**src/rtl/collision_sweep_ctrl.sv**
```systemverilog
`default_nettype none
// ============================================================================
// Module      : collision_sweep_ctrl
// Description : Frame-level collision sweep scheduler. Reads every lattice
//               cell in ascending address order and streams its densities
//               into the collision unit. Writes each collided result back to
//               the address it came from, then pulses frame completion.
// Revision    : 1.0 - initial release
// ============================================================================
module collision_sweep_ctrl #(
    parameter int GRID_W       = 64,
    parameter int GRID_H       = 48,
    parameter int READ_LATENCY = 2,
    parameter int MAX_INFLIGHT = 32,
    parameter int ADDR_W       = $clog2(GRID_W * GRID_H)
) (
    input  logic              clk_in,
    input  logic              rst_in,
    input  logic              start_in,
    output logic              busy_out,
    output logic              frame_done_out,
    output logic              error_out,
    output logic              rd_en_out,
    output logic [ADDR_W-1:0] rd_addr_out,
    input  logic [71:0]       rd_data_in,
    output logic [71:0]       coll_data_out,
    output logic              coll_valid_out,
    input  logic [71:0]       coll_result_in,
    input  logic              coll_done_in,
    output logic              wr_en_out,
    output logic [ADDR_W-1:0] wr_addr_out,
    output logic [71:0]       wr_data_out
);

    localparam int                NUM_CELLS    = GRID_W * GRID_H;
    localparam int                CNT_W        = $clog2(MAX_INFLIGHT) + 1;
    localparam int                PTR_W        = (MAX_INFLIGHT > 1) ? $clog2(MAX_INFLIGHT) : 1;
    localparam int                TAIL         = READ_LATENCY - 1;
    localparam logic [ADDR_W-1:0] LAST_ADDR    = ADDR_W'(NUM_CELLS - 1);
    localparam logic [CNT_W-1:0]  INFLIGHT_MAX = CNT_W'(MAX_INFLIGHT);

    typedef enum logic [1:0] {
        IDLE  = 2'd0,
        ISSUE = 2'd1,
        DRAIN = 2'd2,
        DONE  = 2'd3
    } state_t;

    state_t              state;
    state_t              state_nxt;
    logic                issue;
    logic [ADDR_W-1:0]   rd_ptr;
    logic [CNT_W-1:0]    inflight;
    logic [TAIL:0]       vld_pipe;
    logic [ADDR_W-1:0]   addr_pipe [READ_LATENCY];
    logic [ADDR_W-1:0]   fifo_mem  [MAX_INFLIGHT];
    logic [PTR_W-1:0]    fifo_wr_ptr;
    logic [PTR_W-1:0]    fifo_rd_ptr;
    logic [CNT_W-1:0]    fifo_cnt;
    logic                push;
    logic                push_ok;
    logic                pop_ok;
    logic                pop_err;
    logic                overflow;

    // The address that leaves the latency pipe alongside its data is queued
    // until the collision unit hands back the matching (in-order) result.
    assign push     = vld_pipe[TAIL];
    assign pop_ok   = coll_done_in && (fifo_cnt != '0);
    assign pop_err  = coll_done_in && (fifo_cnt == '0);
    assign overflow = push && (fifo_cnt == INFLIGHT_MAX) && !pop_ok;
    assign push_ok  = push && !overflow;

    assign rd_en_out   = issue;
    assign rd_addr_out = rd_ptr;

    // State register
    always_ff @(posedge clk_in or posedge rst_in) begin
        if (rst_in) state <= IDLE;
        else        state <= state_nxt;
    end

    // Next-state, read issue throttled by the in-flight limit, done pulse
    always_comb begin
        state_nxt      = state;
        issue          = 1'b0;
        frame_done_out = 1'b0;
        case (state)
            IDLE:  if (start_in) state_nxt = ISSUE;
            ISSUE: begin
                if (inflight < INFLIGHT_MAX) begin
                    issue = 1'b1;
                    if (rd_ptr == LAST_ADDR) state_nxt = DRAIN;
                end
            end
            DRAIN: if (inflight == '0) state_nxt = DONE;
            DONE: begin
                frame_done_out = 1'b1;
                state_nxt      = IDLE;
            end
            default: state_nxt = IDLE;
        endcase
    end

    // Busy flag and read pointer
    always_ff @(posedge clk_in or posedge rst_in) begin
        if (rst_in) begin
            busy_out <= 1'b0;
            rd_ptr   <= '0;
        end else begin
            if ((state == IDLE) && start_in) begin
                busy_out <= 1'b1;
                rd_ptr   <= '0;
            end else if (issue) begin
                rd_ptr <= rd_ptr + 1'b1;
            end
            if (state == DONE) busy_out <= 1'b0;
        end
    end

    // Cells read but not yet written back
    always_ff @(posedge clk_in or posedge rst_in) begin
        if (rst_in) begin
            inflight <= '0;
        end else begin
            case ({issue, wr_en_out})
                2'b10:   inflight <= inflight + 1'b1;
                2'b01:   if (inflight != '0) inflight <= inflight - 1'b1;
                default: inflight <= inflight;
            endcase
        end
    end

    // Match BRAM latency: read valid and its address travel together
    always_ff @(posedge clk_in or posedge rst_in) begin
        if (rst_in) begin
            vld_pipe <= '0;
            for (int i = 0; i < READ_LATENCY; i++) addr_pipe[i] <= '0;
        end else begin
            vld_pipe[0]  <= issue;
            addr_pipe[0] <= rd_ptr;
            for (int i = 1; i < READ_LATENCY; i++) begin
                vld_pipe[i]  <= vld_pipe[i-1];
                addr_pipe[i] <= addr_pipe[i-1];
            end
        end
    end

    // Forward returned densities to the collision unit; data holds when idle
    always_ff @(posedge clk_in or posedge rst_in) begin
        if (rst_in) begin
            coll_valid_out <= 1'b0;
            coll_data_out  <= '0;
        end else begin
            coll_valid_out <= vld_pipe[TAIL];
            if (vld_pipe[TAIL]) coll_data_out <= rd_data_in;
        end
    end

    // Address FIFO storage (no reset needed, occupancy is tracked separately)
    always_ff @(posedge clk_in) begin
        if (push_ok) fifo_mem[fifo_wr_ptr] <= addr_pipe[TAIL];
    end

    // Address FIFO pointers and occupancy
    always_ff @(posedge clk_in or posedge rst_in) begin
        if (rst_in) begin
            fifo_wr_ptr <= '0;
            fifo_rd_ptr <= '0;
            fifo_cnt    <= '0;
        end else begin
            if (push_ok) fifo_wr_ptr <= fifo_wr_ptr + 1'b1;
            if (pop_ok)  fifo_rd_ptr <= fifo_rd_ptr + 1'b1;
            case ({push_ok, pop_ok})
                2'b10:   fifo_cnt <= fifo_cnt + 1'b1;
                2'b01:   fifo_cnt <= fifo_cnt - 1'b1;
                default: fifo_cnt <= fifo_cnt;
            endcase
        end
    end

    // Write-back one cycle after each result, tagged with the queued address
    always_ff @(posedge clk_in or posedge rst_in) begin
        if (rst_in) begin
            wr_en_out   <= 1'b0;
            wr_addr_out <= '0;
            wr_data_out <= '0;
        end else begin
            wr_en_out <= pop_ok;
            if (pop_ok) begin
                wr_addr_out <= fifo_mem[fifo_rd_ptr];
                wr_data_out <= coll_result_in;
            end
        end
    end

    // Sticky error: orphan result or dropped address
    always_ff @(posedge clk_in or posedge rst_in) begin
        if (rst_in)                    error_out <= 1'b0;
        else if (pop_err || overflow)  error_out <= 1'b1;
    end

endmodule
`default_nettype wire

```
**config.mk**
```make
export PLATFORM = asap7
export DESIGN_NAME = collision_sweep_ctrl
export DESIGN_NICKNAME = d
export VERILOG_FILES = /design/src/rtl/collision_sweep_ctrl.sv
export SDC_FILE = /design/constraint.sdc
export NUM_CORES = 1
export LEC_CHECK = 0
export ABC_AREA = 0
export BUFFER_PORTS_ARGS = -buffer_cell BUFx2_ASAP7_75t_R
export CAP_MARGIN = 40
export CORE_ASPECT_RATIO = 1.75
export CORE_MARGIN = 1
export CORE_UTILIZATION = 60
export CORNER = BC
export CTS_BUF_LIST = BUFx4_ASAP7_75t_R
export DETAILED_ROUTE_END_ITERATION = 8
export PLACE_DENSITY = 0.8
export SLEW_MARGIN = 20
export SYNTH_ARGS = -nofsm -noshare
export SYNTH_HDL_FRONTEND = slang
export SYNTH_SLANG_ARGS = --single-unit
```
**constraint.sdc**
```tcl
# times in ps, capacitances in fF
create_clock -name clk_in -period 1550 [get_ports clk_in]
set_clock_uncertainty 10 [all_clocks]
set_input_delay 465 -clock clk_in [delete_from_list [all_inputs] [get_ports clk_in]]
set_output_delay 465 -clock clk_in [all_outputs]
set_load 5 [all_outputs]
```
==> flow_summary.json, run 1 <==
{
  "m2_length_mm": 2.82,
  "reg2reg_depth": 10,
  "ir_drop_uv": 2270,
  "synth_area_um2": 409,
  "synth.avg_cell_area_um2": 0.138,
  "startpoint_type": "flip-flop",
  "grt_max_degree": 122,
  "clock-sinks": 606,
  "clockPowerShare_pct": 14.3,
  "die_area_um2": 794,
  "endpoint": "rd_en_out",
  "cts_tree": "done",
  "p_int_uw": 1840,
  "hold_buffers": 0,
  "yosysWarnings": 1,
  "dr_wl_m3_mm": 5.16,
  "cts_resized": 0,
  "routabilityCongestion": 0.607,
  "drc": 0,
  "clock_path_buffers": 3,
  "synth_top_area_share_pct": 27.4,
  "grt_pass1_vias": 26460,
  "cts_setup_buffers": 0,
  "p_leak_uw": 0.256,
  "max-slew-margin-rel_pct": 31.0,
  "ys_seq_area_share_pct": 48.0,
  "wl_mm": 9.40,
  "wire_per_inst_um": 2.52,
  "synth.top_cells.by_count": "DFFHQNx1 (384), AND3x1 (371), AOI21x1 (354)",
  "start_util_pct": 60.6,
  "hp-class": "flip-flop to flip-flop",
  "clk_latency_ps": 81,
  "reg2reg_to": "wr_addr_out[3]",
  "regToRegSetupSlack_ps": 1098,
  "root_buffer": "BUFx4",
  "setup_viol": 0,
  "multiInputGateArea_um2": 177,
  "worstPathRequired_ps": 1075,
  "critPathMaxFanout": 7,
  "rr_startpoint": "fifo_rd_ptr[0]",
  "insertedDiodeCount": 0,
  "numCtsBuffers": 92,
  "area_growth_pct": 11.5,
  "synthCells": 2971,
  "die_y_um": 36.5,
  "dpl.hpwl_mm": 6.70,
  "finalCriticalPeriod_ps": 712,
  "finalSetupTns_ps": 0,
  "critical_path_class": "flip-flop to output port",
  "period_share_pct": 45.9,
  "critPathCaptureType": "output port",
  "coreArea_um2": 674,
  "final_nets": 3560,
  "die_x_um": 21.7,
  "synth-seq-cells": 606,
  "grt.total_usage_pct": 14.0,
  "grt_pass1_wl_mm": 14.4,
  "power.switching_uw": 1150,
  "drt_iter0_drc": 809,
  "finalMaxSlewViolations": 0,
  "vias": 28460,
  "max_cap_violations": 0,
  "startpoint": "state[1]",
  "p_comb_share_pct": 45.2,
  "max_freq_ghz": 1.41,
  "synth.distinct_cells": 43,
  "drive_above_1_share_pct": 30.9,
  "sequentialPowerShare_pct": 40.5,
  "viasPerCell": 7.63,
  "status": "completed",
  "powerDensity_nw_per_um2": 6570,
  "yosysMostFrequentCell": "DFFHQNx1",
  "worst_pin_slew_ps": 221,
  "antenna_left": 0,
  "ys_async_sr_fraction_pct": 36.6,
  "seq_area_um2": 196,
  "fin_util_pct": 67.6,
  "clk_pin_slew_ps": 14,
  "synth_area_leader_cell": "DFFHQNx1",
  "finalHoldViolCount": 0,
  "h-tree-depth": 3,
  "synthTopCellsByArea": "DFFHQNx1 (27%), DFFASRHQNx1 (21%), AOI21x1 (10%)",
  "arrival_ps": 237,
  "rows": 127,
  "rsz0062_at_grt": "no",
  "fillers": 3331,
  "wl_m4_mm": 1.16,
  "synth_flop_cell": "DFFHQNx1",
  "portBuffers": 321,
  "drtPass1Iterations": 5,
  "grt-ovfl-total": 0,
  "sw_frac_of_total_pct": 38.5,
  "io_pins": 322
}
[kinds of logic (layout without fill, tap and decap cells)]
logic type,Yosys count,in the layout,share of synthesized area [%]
and+or+nand+nor,905,905,19.6
AOI/OAI and AO/OA,838,838,22.8
adders and majority gates,4,4,0.200
buffers and inverters,599,883,8.70
xor gates and xnor gates,18,18,0.717
DFF,606,606,48.0
other,1,222,0.0107
[final cells by class]
class,count,share of cell area (%)
inverters,336,3.24
flip-flops and latches,606,43.0
tie cells,222,2.13
well taps,254,1.63
clock buffers,142,3.18
clock inverters,20,0.234
multi-input cells,1765,38.9
repair buffers,385,7.66
[state kept, by name, indices dropped and copies added (netlist names), 6 cells and up]
signal and cells:
fifo_mem 384, coll_data_out 72, addr_pipe 24, wr_addr_out 12, rd_addr_out 12, wr_data_out 72, inflight 6, fifo_cnt 6
[metrics by stage]
step	total power, µW	cells	hold WS, ps	cell area (µm²)	setup WS (ps)
floorplan	2330	3192	20.8	418	654
finish	2990	3730	17.2	456	838
global route	3070	3730	19.0	456	828
global placement	2490	3527	20.9	431	788
CTS	2980	3726	18.2	455	836
detailed placement	2560	3564	21.1	439	792
[critical path, cell delays in order (launching register included)]
cell and delay, ps:
DFFASRHQNx1 55, INVx1 19, OR3x1 30, INVx1 24, BUFx2 26
[power by group through the flow]
| stage | Combinational (µW) | Clock, µW | Sequential, µW |
|---|---|---|---|
| after CTS | 1330 | 429 | 1210 |
| after global routing | 1390 | 449 | 1220 |
| after floorplan | 1140 | 0 | 1200 |
| final | 1350 | 429 | 1210 |
| after global placement | 1220 | 0 | 1270 |
| after detailed placement | 1330 | 0 | 1230 |
[layout by cell type, fill, tap and decap left out, types with 13 or more instances in the layout]
master	Yosys	final
AO21x1	172	172
INVx1	334	340
OR3x1	53	53
OR2x2	86	86
AOI21x1	354	354
BUFx2	203	321
XNOR2x2	15	15
INVx2	1	13
TIEHIx1	1	222
DFFHQNx1	384	384
AND2x2	152	152
OR4x1	15	15
NAND2x1	191	191
AND3x1	371	371
BUFx16f	0	13
BUFx4	0	142
OA211x2	138	138
BUFx10	0	13
DFFASRHQNx1	222	222
NOR2x1	17	15
BUFx3	47	22
OA21x2	115	115
[worst min-delay path by stage]
stage,startpoint,cells after the start,end,slack (ps)
6_report,addr_pipe[13],1,addr_pipe[1],17
5_1_grt,addr_pipe[13],1,addr_pipe[1],19
4_1_cts,addr_pipe[16],1,addr_pipe[4],18
3_5_place_dp,addr_pipe[15],1,addr_pipe[3],21
3_3_place_gp,addr_pipe[16],1,addr_pipe[4],21
2_1_floorplan,addr_pipe[12],1,addr_pipe[0],21
[routing by layer]
metal	GRT usage, %	up-vias	share of wire [%]
M7	0	-	0
M6	0	2	0.021
M5	3.17	8	2.7
M4	4.30	242	12
M3	32.1	2050	55
M2	28.2	15570	30
M1	-	10588	-
Power figures use the tool's default switching activity.
==> run 2: changes to the inputs <==
Settings changed: CORE_UTILIZATION 60 to 55, PLACE_DENSITY 0.8 to 0.78.
Clock period 1550 ps to 630 ps, I/O delays scaled along.
==> flow_summary.json, run 2 (synthesis results as in run 1) <==
{
  "status": "completed",
  "drt_iter0_drc": 746,
  "finalCriticalPeriod_ps": 440,
  "power.switching_uw": 2830,
  "hp-class": "flip-flop to flip-flop",
  "p_comb_share_pct": 45.3,
  "critPathCaptureType": "output port",
  "top_register": "fifo_mem",
  "worstPathRequired_ps": 431,
  "use_m3_pct": 28.6,
  "sw_frac_of_total_pct": 38.7,
  "period_share_pct": 69.8,
  "fillers": 3654,
  "path_buf_inv": 3,
  "grt_pass1_wl_mm": 14.2,
  "numCtsBuffers": 92,
  "largest_register_ffs": 384,
  "start_util_pct": 55.3,
  "portBuffers": 321,
  "vias": 28451,
  "clock_path_buffers": 3,
  "root_buffer": "BUFx4",
  "critPathMaxFanout": 7,
  "die_y_um": 38.1,
  "hold_ws_ps": 16.1,
  "setup_viol": 0,
  "clock-sinks": 606,
  "wl_mm": 9.35,
  "coreArea_um2": 739,
  "wl_m4_mm": 1.25,
  "seq_area_um2": 196,
  "finalMaxSlewViolations": 0,
  "area_growth_pct": 11.4,
  "dpl.hpwl_mm": 6.52,
  "die_area_um2": 861,
  "hold_buffers": 0,
  "clockPowerShare_pct": 14.2,
  "max_freq_ghz": 2.27,
  "cp_slowest_stage_delay_ps": 55,
  "io_pins": 322,
  "grt.total_usage_pct": 12.9,
  "wire_per_inst_um": 2.49,
  "fin_util_pct": 61.6,
  "multiInputGateArea_um2": 177,
  "dr_wl_m3_mm": 4.95,
  "cts_tree": "done",
  "crit_chain": "INVx1 > OR3x1 > INVx1 > BUFx2",
  "drc": 0,
  "grt_pass1_vias": 26405,
  "cts_setup_buffers": 0,
  "cts_resized": 0,
  "h-tree-depth": 3,
  "mostFrequentLayoutCells": "DFFHQNx1 (384), AND3x1 (371), AOI21x1 (354)",
  "cp_common_cell": "INVx1",
  "m4_usage_pct": 4.87,
  "drive_above_1_share_pct": 30.8,
  "drtPass1Iterations": 5,
  "layout_commonest_cell": "DFFHQNx1",
  "routabilityCongestion": 0.591,
  "p_int_uw": 4490,
  "finalSetupTns_ps": 0,
  "startpoint_type": "flip-flop",
  "rsz0062_at_grt": "no",
  "reg.largest.list": "fifo_mem x384, coll_data_out x72, wr_data_out x72",
  "max-slew-margin-rel_pct": 26.6,
  "ir_drop_uv": 6010,
  "clk_pin_slew_ps": 14,
  "antenna_left": 0,
  "sequentialPowerShare_pct": 40.4,
  "viasPerCell": 7.57,
  "insertedDiodeCount": 0,
  "final_nets": 3565,
  "crit_family": "buffers and inverters",
  "max_cap_violations": 0,
  "finalHoldViolCount": 0,
  "grt.m2_usage_pct": 26.0,
  "grt_max_degree": 112,
  "worst_pin_slew_ps": 235,
  "m2_length_mm": 2.83,
  "powerDensity_nw_per_um2": 16100,
  "p_leak_uw": 0.255,
  "critical_path_class": "flip-flop to output port",
  "grt-ovfl-total": 0,
  "slowest_stage": "DFFASRHQNx1",
  "rows": 133,
  "busiest_layer": "M3",
  "die_x_um": 22.6,
  "clk_latency_ps": 85,
  "arrival_ps": 241
}
==> run 2: cell count changes in the layout (fill, tap and decap cells not counted), sizes merged <==
| cell | delta |
|---|---|
| BUF | -2 |
| INV | +16 |
==> run 2: through the flow <==
step / power, µW / cell area, µm² / cells / setup WS (ps)
2_1_floorplan: 5740 / 418 / 3192 / 9.91
3_3_place_gp: 6150 / 433 / 3552 / 155
3_5_place_dp: 6270 / 438 / 3580 / 149
4_1_cts: 7280 / 454 / 3751 / 183
5_1_grt: 7520 / 455 / 3756 / 175
6_report: 7320 / 455 / 3756 / 190
==> run 2: final cells by class <==
cell class	instances	area share [%]
well taps	266	1.70
flip-flops and latches	606	43.1
inverters	336	3.25
multi-input cells	1765	38.9
repair buffers	390	7.52
tie cells	222	2.13
clock inverters	36	0.407
clock buffers	135	3.03
==> run 2: power groups by stage <==
stage               Sequential [µW]  Combinational, µW  Clock (µW)
CTS                            2960               3270        1050
floorplan                      2940               2800           0
global route                   2990               3430        1100
detailed placement             3010               3270           0
global placement               3060               3090           0
finish                         2960               3320        1040
==> run 2: path summary, 6_finish.rpt <==
check	startpoint	cells after the start	end	slack, ps
max in group asynchronous	rst_in	4	coll_data_out[27]	374
worst max-delay path	state[1]	4	rd_en_out	190
min in group asynchronous	rst_in	2	inflight[2]	105
worst min register to register	addr_pipe[13]	1	addr_pipe[1]	16
worst max register to register	fifo_cnt[2]	6	fifo_mem[17][10]	274
worst min-delay path	addr_pipe[13]	1	addr_pipe[1]	16
==> run 2: layer usage <==
layer / up-vias / part of all wire [%]
M6: 0 / 0.011
M2: 15550 / 30
M3: 2029 / 53
M7: - / 0
M5: 2 / 3.3
M4: 265 / 13
M1: 10605 / -
==> run 3: changes to the inputs <==
Settings changed: CORE_UTILIZATION 55 to 60, PLACE_DENSITY 0.78 to 0.8.
Clock period 630 ps to 437 ps, I/O delays scaled along.
==> flow_summary.json, run 3 (synthesis results as in run 1) <==
{
  "status": "completed",
  "drc": 0,
  "drt_iter0_drc": 673,
  "die_area_um2": 794,
  "ir_drop_uv": 7810,
  "p_int_uw": 6510,
  "cts_tree": "done",
  "insertedDiodeCount": 0,
  "fin_util_pct": 67.6,
  "critPathMaxFanout": 7,
  "clock-sinks": 606,
  "hp-start": "addr_pipe[20]",
  "sequentialPowerShare_pct": 40.4,
  "max_cap_violations": 0,
  "reg.largest.list": "fifo_mem x384, coll_data_out x72, wr_data_out x72",
  "grt_pass1_vias": 27085,
  "whs_path_depth": 1,
  "p_leak_uw": 0.256,
  "regToRegSetupSlack_ps": 80,
  "numCtsBuffers": 92,
  "cts_setup_buffers": 0,
  "clk_latency_ps": 83,
  "grt_pass1_wl_mm": 14.5,
  "power.switching_uw": 4080,
  "finalHoldViolCount": 0,
  "finalMaxSlewViolations": 0,
  "hold_ws_ps": 18.6,
  "layout_commonest_cell": "DFFHQNx1",
  "drtPass1Iterations": 6,
  "cts_resized": 0,
  "routabilityCongestion": 0.605,
  "startpoint_type": "flip-flop",
  "powerDensity_nw_per_um2": 23300,
  "clk_pin_slew_ps": 15,
  "area_growth_pct": 11.4,
  "hold_buffers": 0,
  "worst_pin_slew_ps": 228,
  "rsz0062_at_grt": "no",
  "grt_max_degree": 98,
  "finalCriticalPeriod_ps": 380,
  "h-tree-depth": 3,
  "critical_path_class": "flip-flop to output port",
  "setup_viol": 0,
  "largest_register_ffs": 384,
  "viasPerCell": 7.63,
  "clockPowerShare_pct": 14.6,
  "fillers": 3372,
  "rr_startpoint": "fifo_rd_ptr[1]",
  "sw_frac_of_total_pct": 38.5,
  "mostFrequentLayoutCells": "DFFHQNx1 (384), AND3x1 (371), AOI21x1 (354)",
  "vias": 28688,
  "portBuffers": 321,
  "antenna_left": 0,
  "dpl.hpwl_mm": 6.70,
  "grt-ovfl-total": 0,
  "die_x_um": 21.7,
  "die_y_um": 36.5,
  "max_freq_ghz": 2.63,
  "worstPathRequired_ps": 296,
  "wl_mm": 9.45,
  "clock_path_buffers": 3,
  "critPathCaptureType": "output port",
  "reg2reg_depth": 6,
  "coreArea_um2": 674,
  "reg2reg_to": "wr_addr_out[10]",
  "start_util_pct": 60.6,
  "finalSetupTns_ps": 0,
  "final_nets": 3586,
  "max-slew-margin-rel_pct": 28.7,
  "root_buffer": "BUFx4",
  "p_comb_share_pct": 45.1,
  "io_pins": 322,
  "arrival_ps": 239,
  "top_register": "fifo_mem",
  "drive_above_1_share_pct": 31.3,
  "hp-class": "flip-flop to flip-flop",
  "wire_per_inst_um": 2.51,
  "hold_end": "addr_pipe[8]",
  "grt.total_usage_pct": 14.2,
  "period_share_pct": 86.9,
  "rows": 127
}
[run 3: metrics by stage]
stage               setup WS (ps)  cells  cell area [µm²]  total power, µW
floorplan                    89.8   3192              418             8260
global placement             56.1   3569              435             8880
finish                       57.2   3761              455            10600
global route                 39.7   3761              455            10900
detailed placement           53.6   3592              439             9040
CTS                          47.7   3759              455            10500
[run 3: power by group through the flow]
stage / combinational, µW / sequential (µW) / clock [µW]
3_3_place_gp: 4460 / 4420 / 0
4_1_cts: 4710 / 4270 / 1540
5_1_grt: 4920 / 4320 / 1620
3_5_place_dp: 4700 / 4340 / 0
6_report: 4770 / 4280 / 1540
2_1_floorplan: 4030 / 4230 / 0
[run 3: worst max-delay path, cell delays in order (launching register included)]
cell and delay, ps:
DFFASRHQNx1 55, INVx1 19, OR3x1 30, INVx1 24
BUFx2 26
[run 3: routing by layer]
metal  GRT usage [%]  routed length, µm  up-vias
M1                 -                  -    10645
M2              28.3               2870    15663
M3              31.9               5090     2119
M4              4.62               1150      261
M5              3.78                333        0
M6                 0                  0        0
M7                 0                  0        -
[run 3: area by class of cell]
type                    count  area, µm²  share of cell area (%)
clock buffers             147       15.0                    3.29
clock inverters            20      0.962                   0.211
inverters                 336       14.8                    3.25
multi-input cells        1765        177                    38.9
flip-flops and latches    606        196                    43.1
well taps                 254       7.41                    1.63
tie cells                 222       9.71                    2.13
repair buffers            411       34.3                    7.54
[run 3: worst max path at each step]
stage,start,endpoint,cells after the start
3_5_place_dp,coll_done_in,fifo_mem[7][10],7
5_1_grt,state[1],rd_en_out,4
3_3_place_gp,coll_done_in,fifo_mem[7][10],7
4_1_cts,state[1],rd_en_out,4
6_report,state[1],rd_en_out,4
2_1_floorplan,rst_in,addr_pipe[0],1
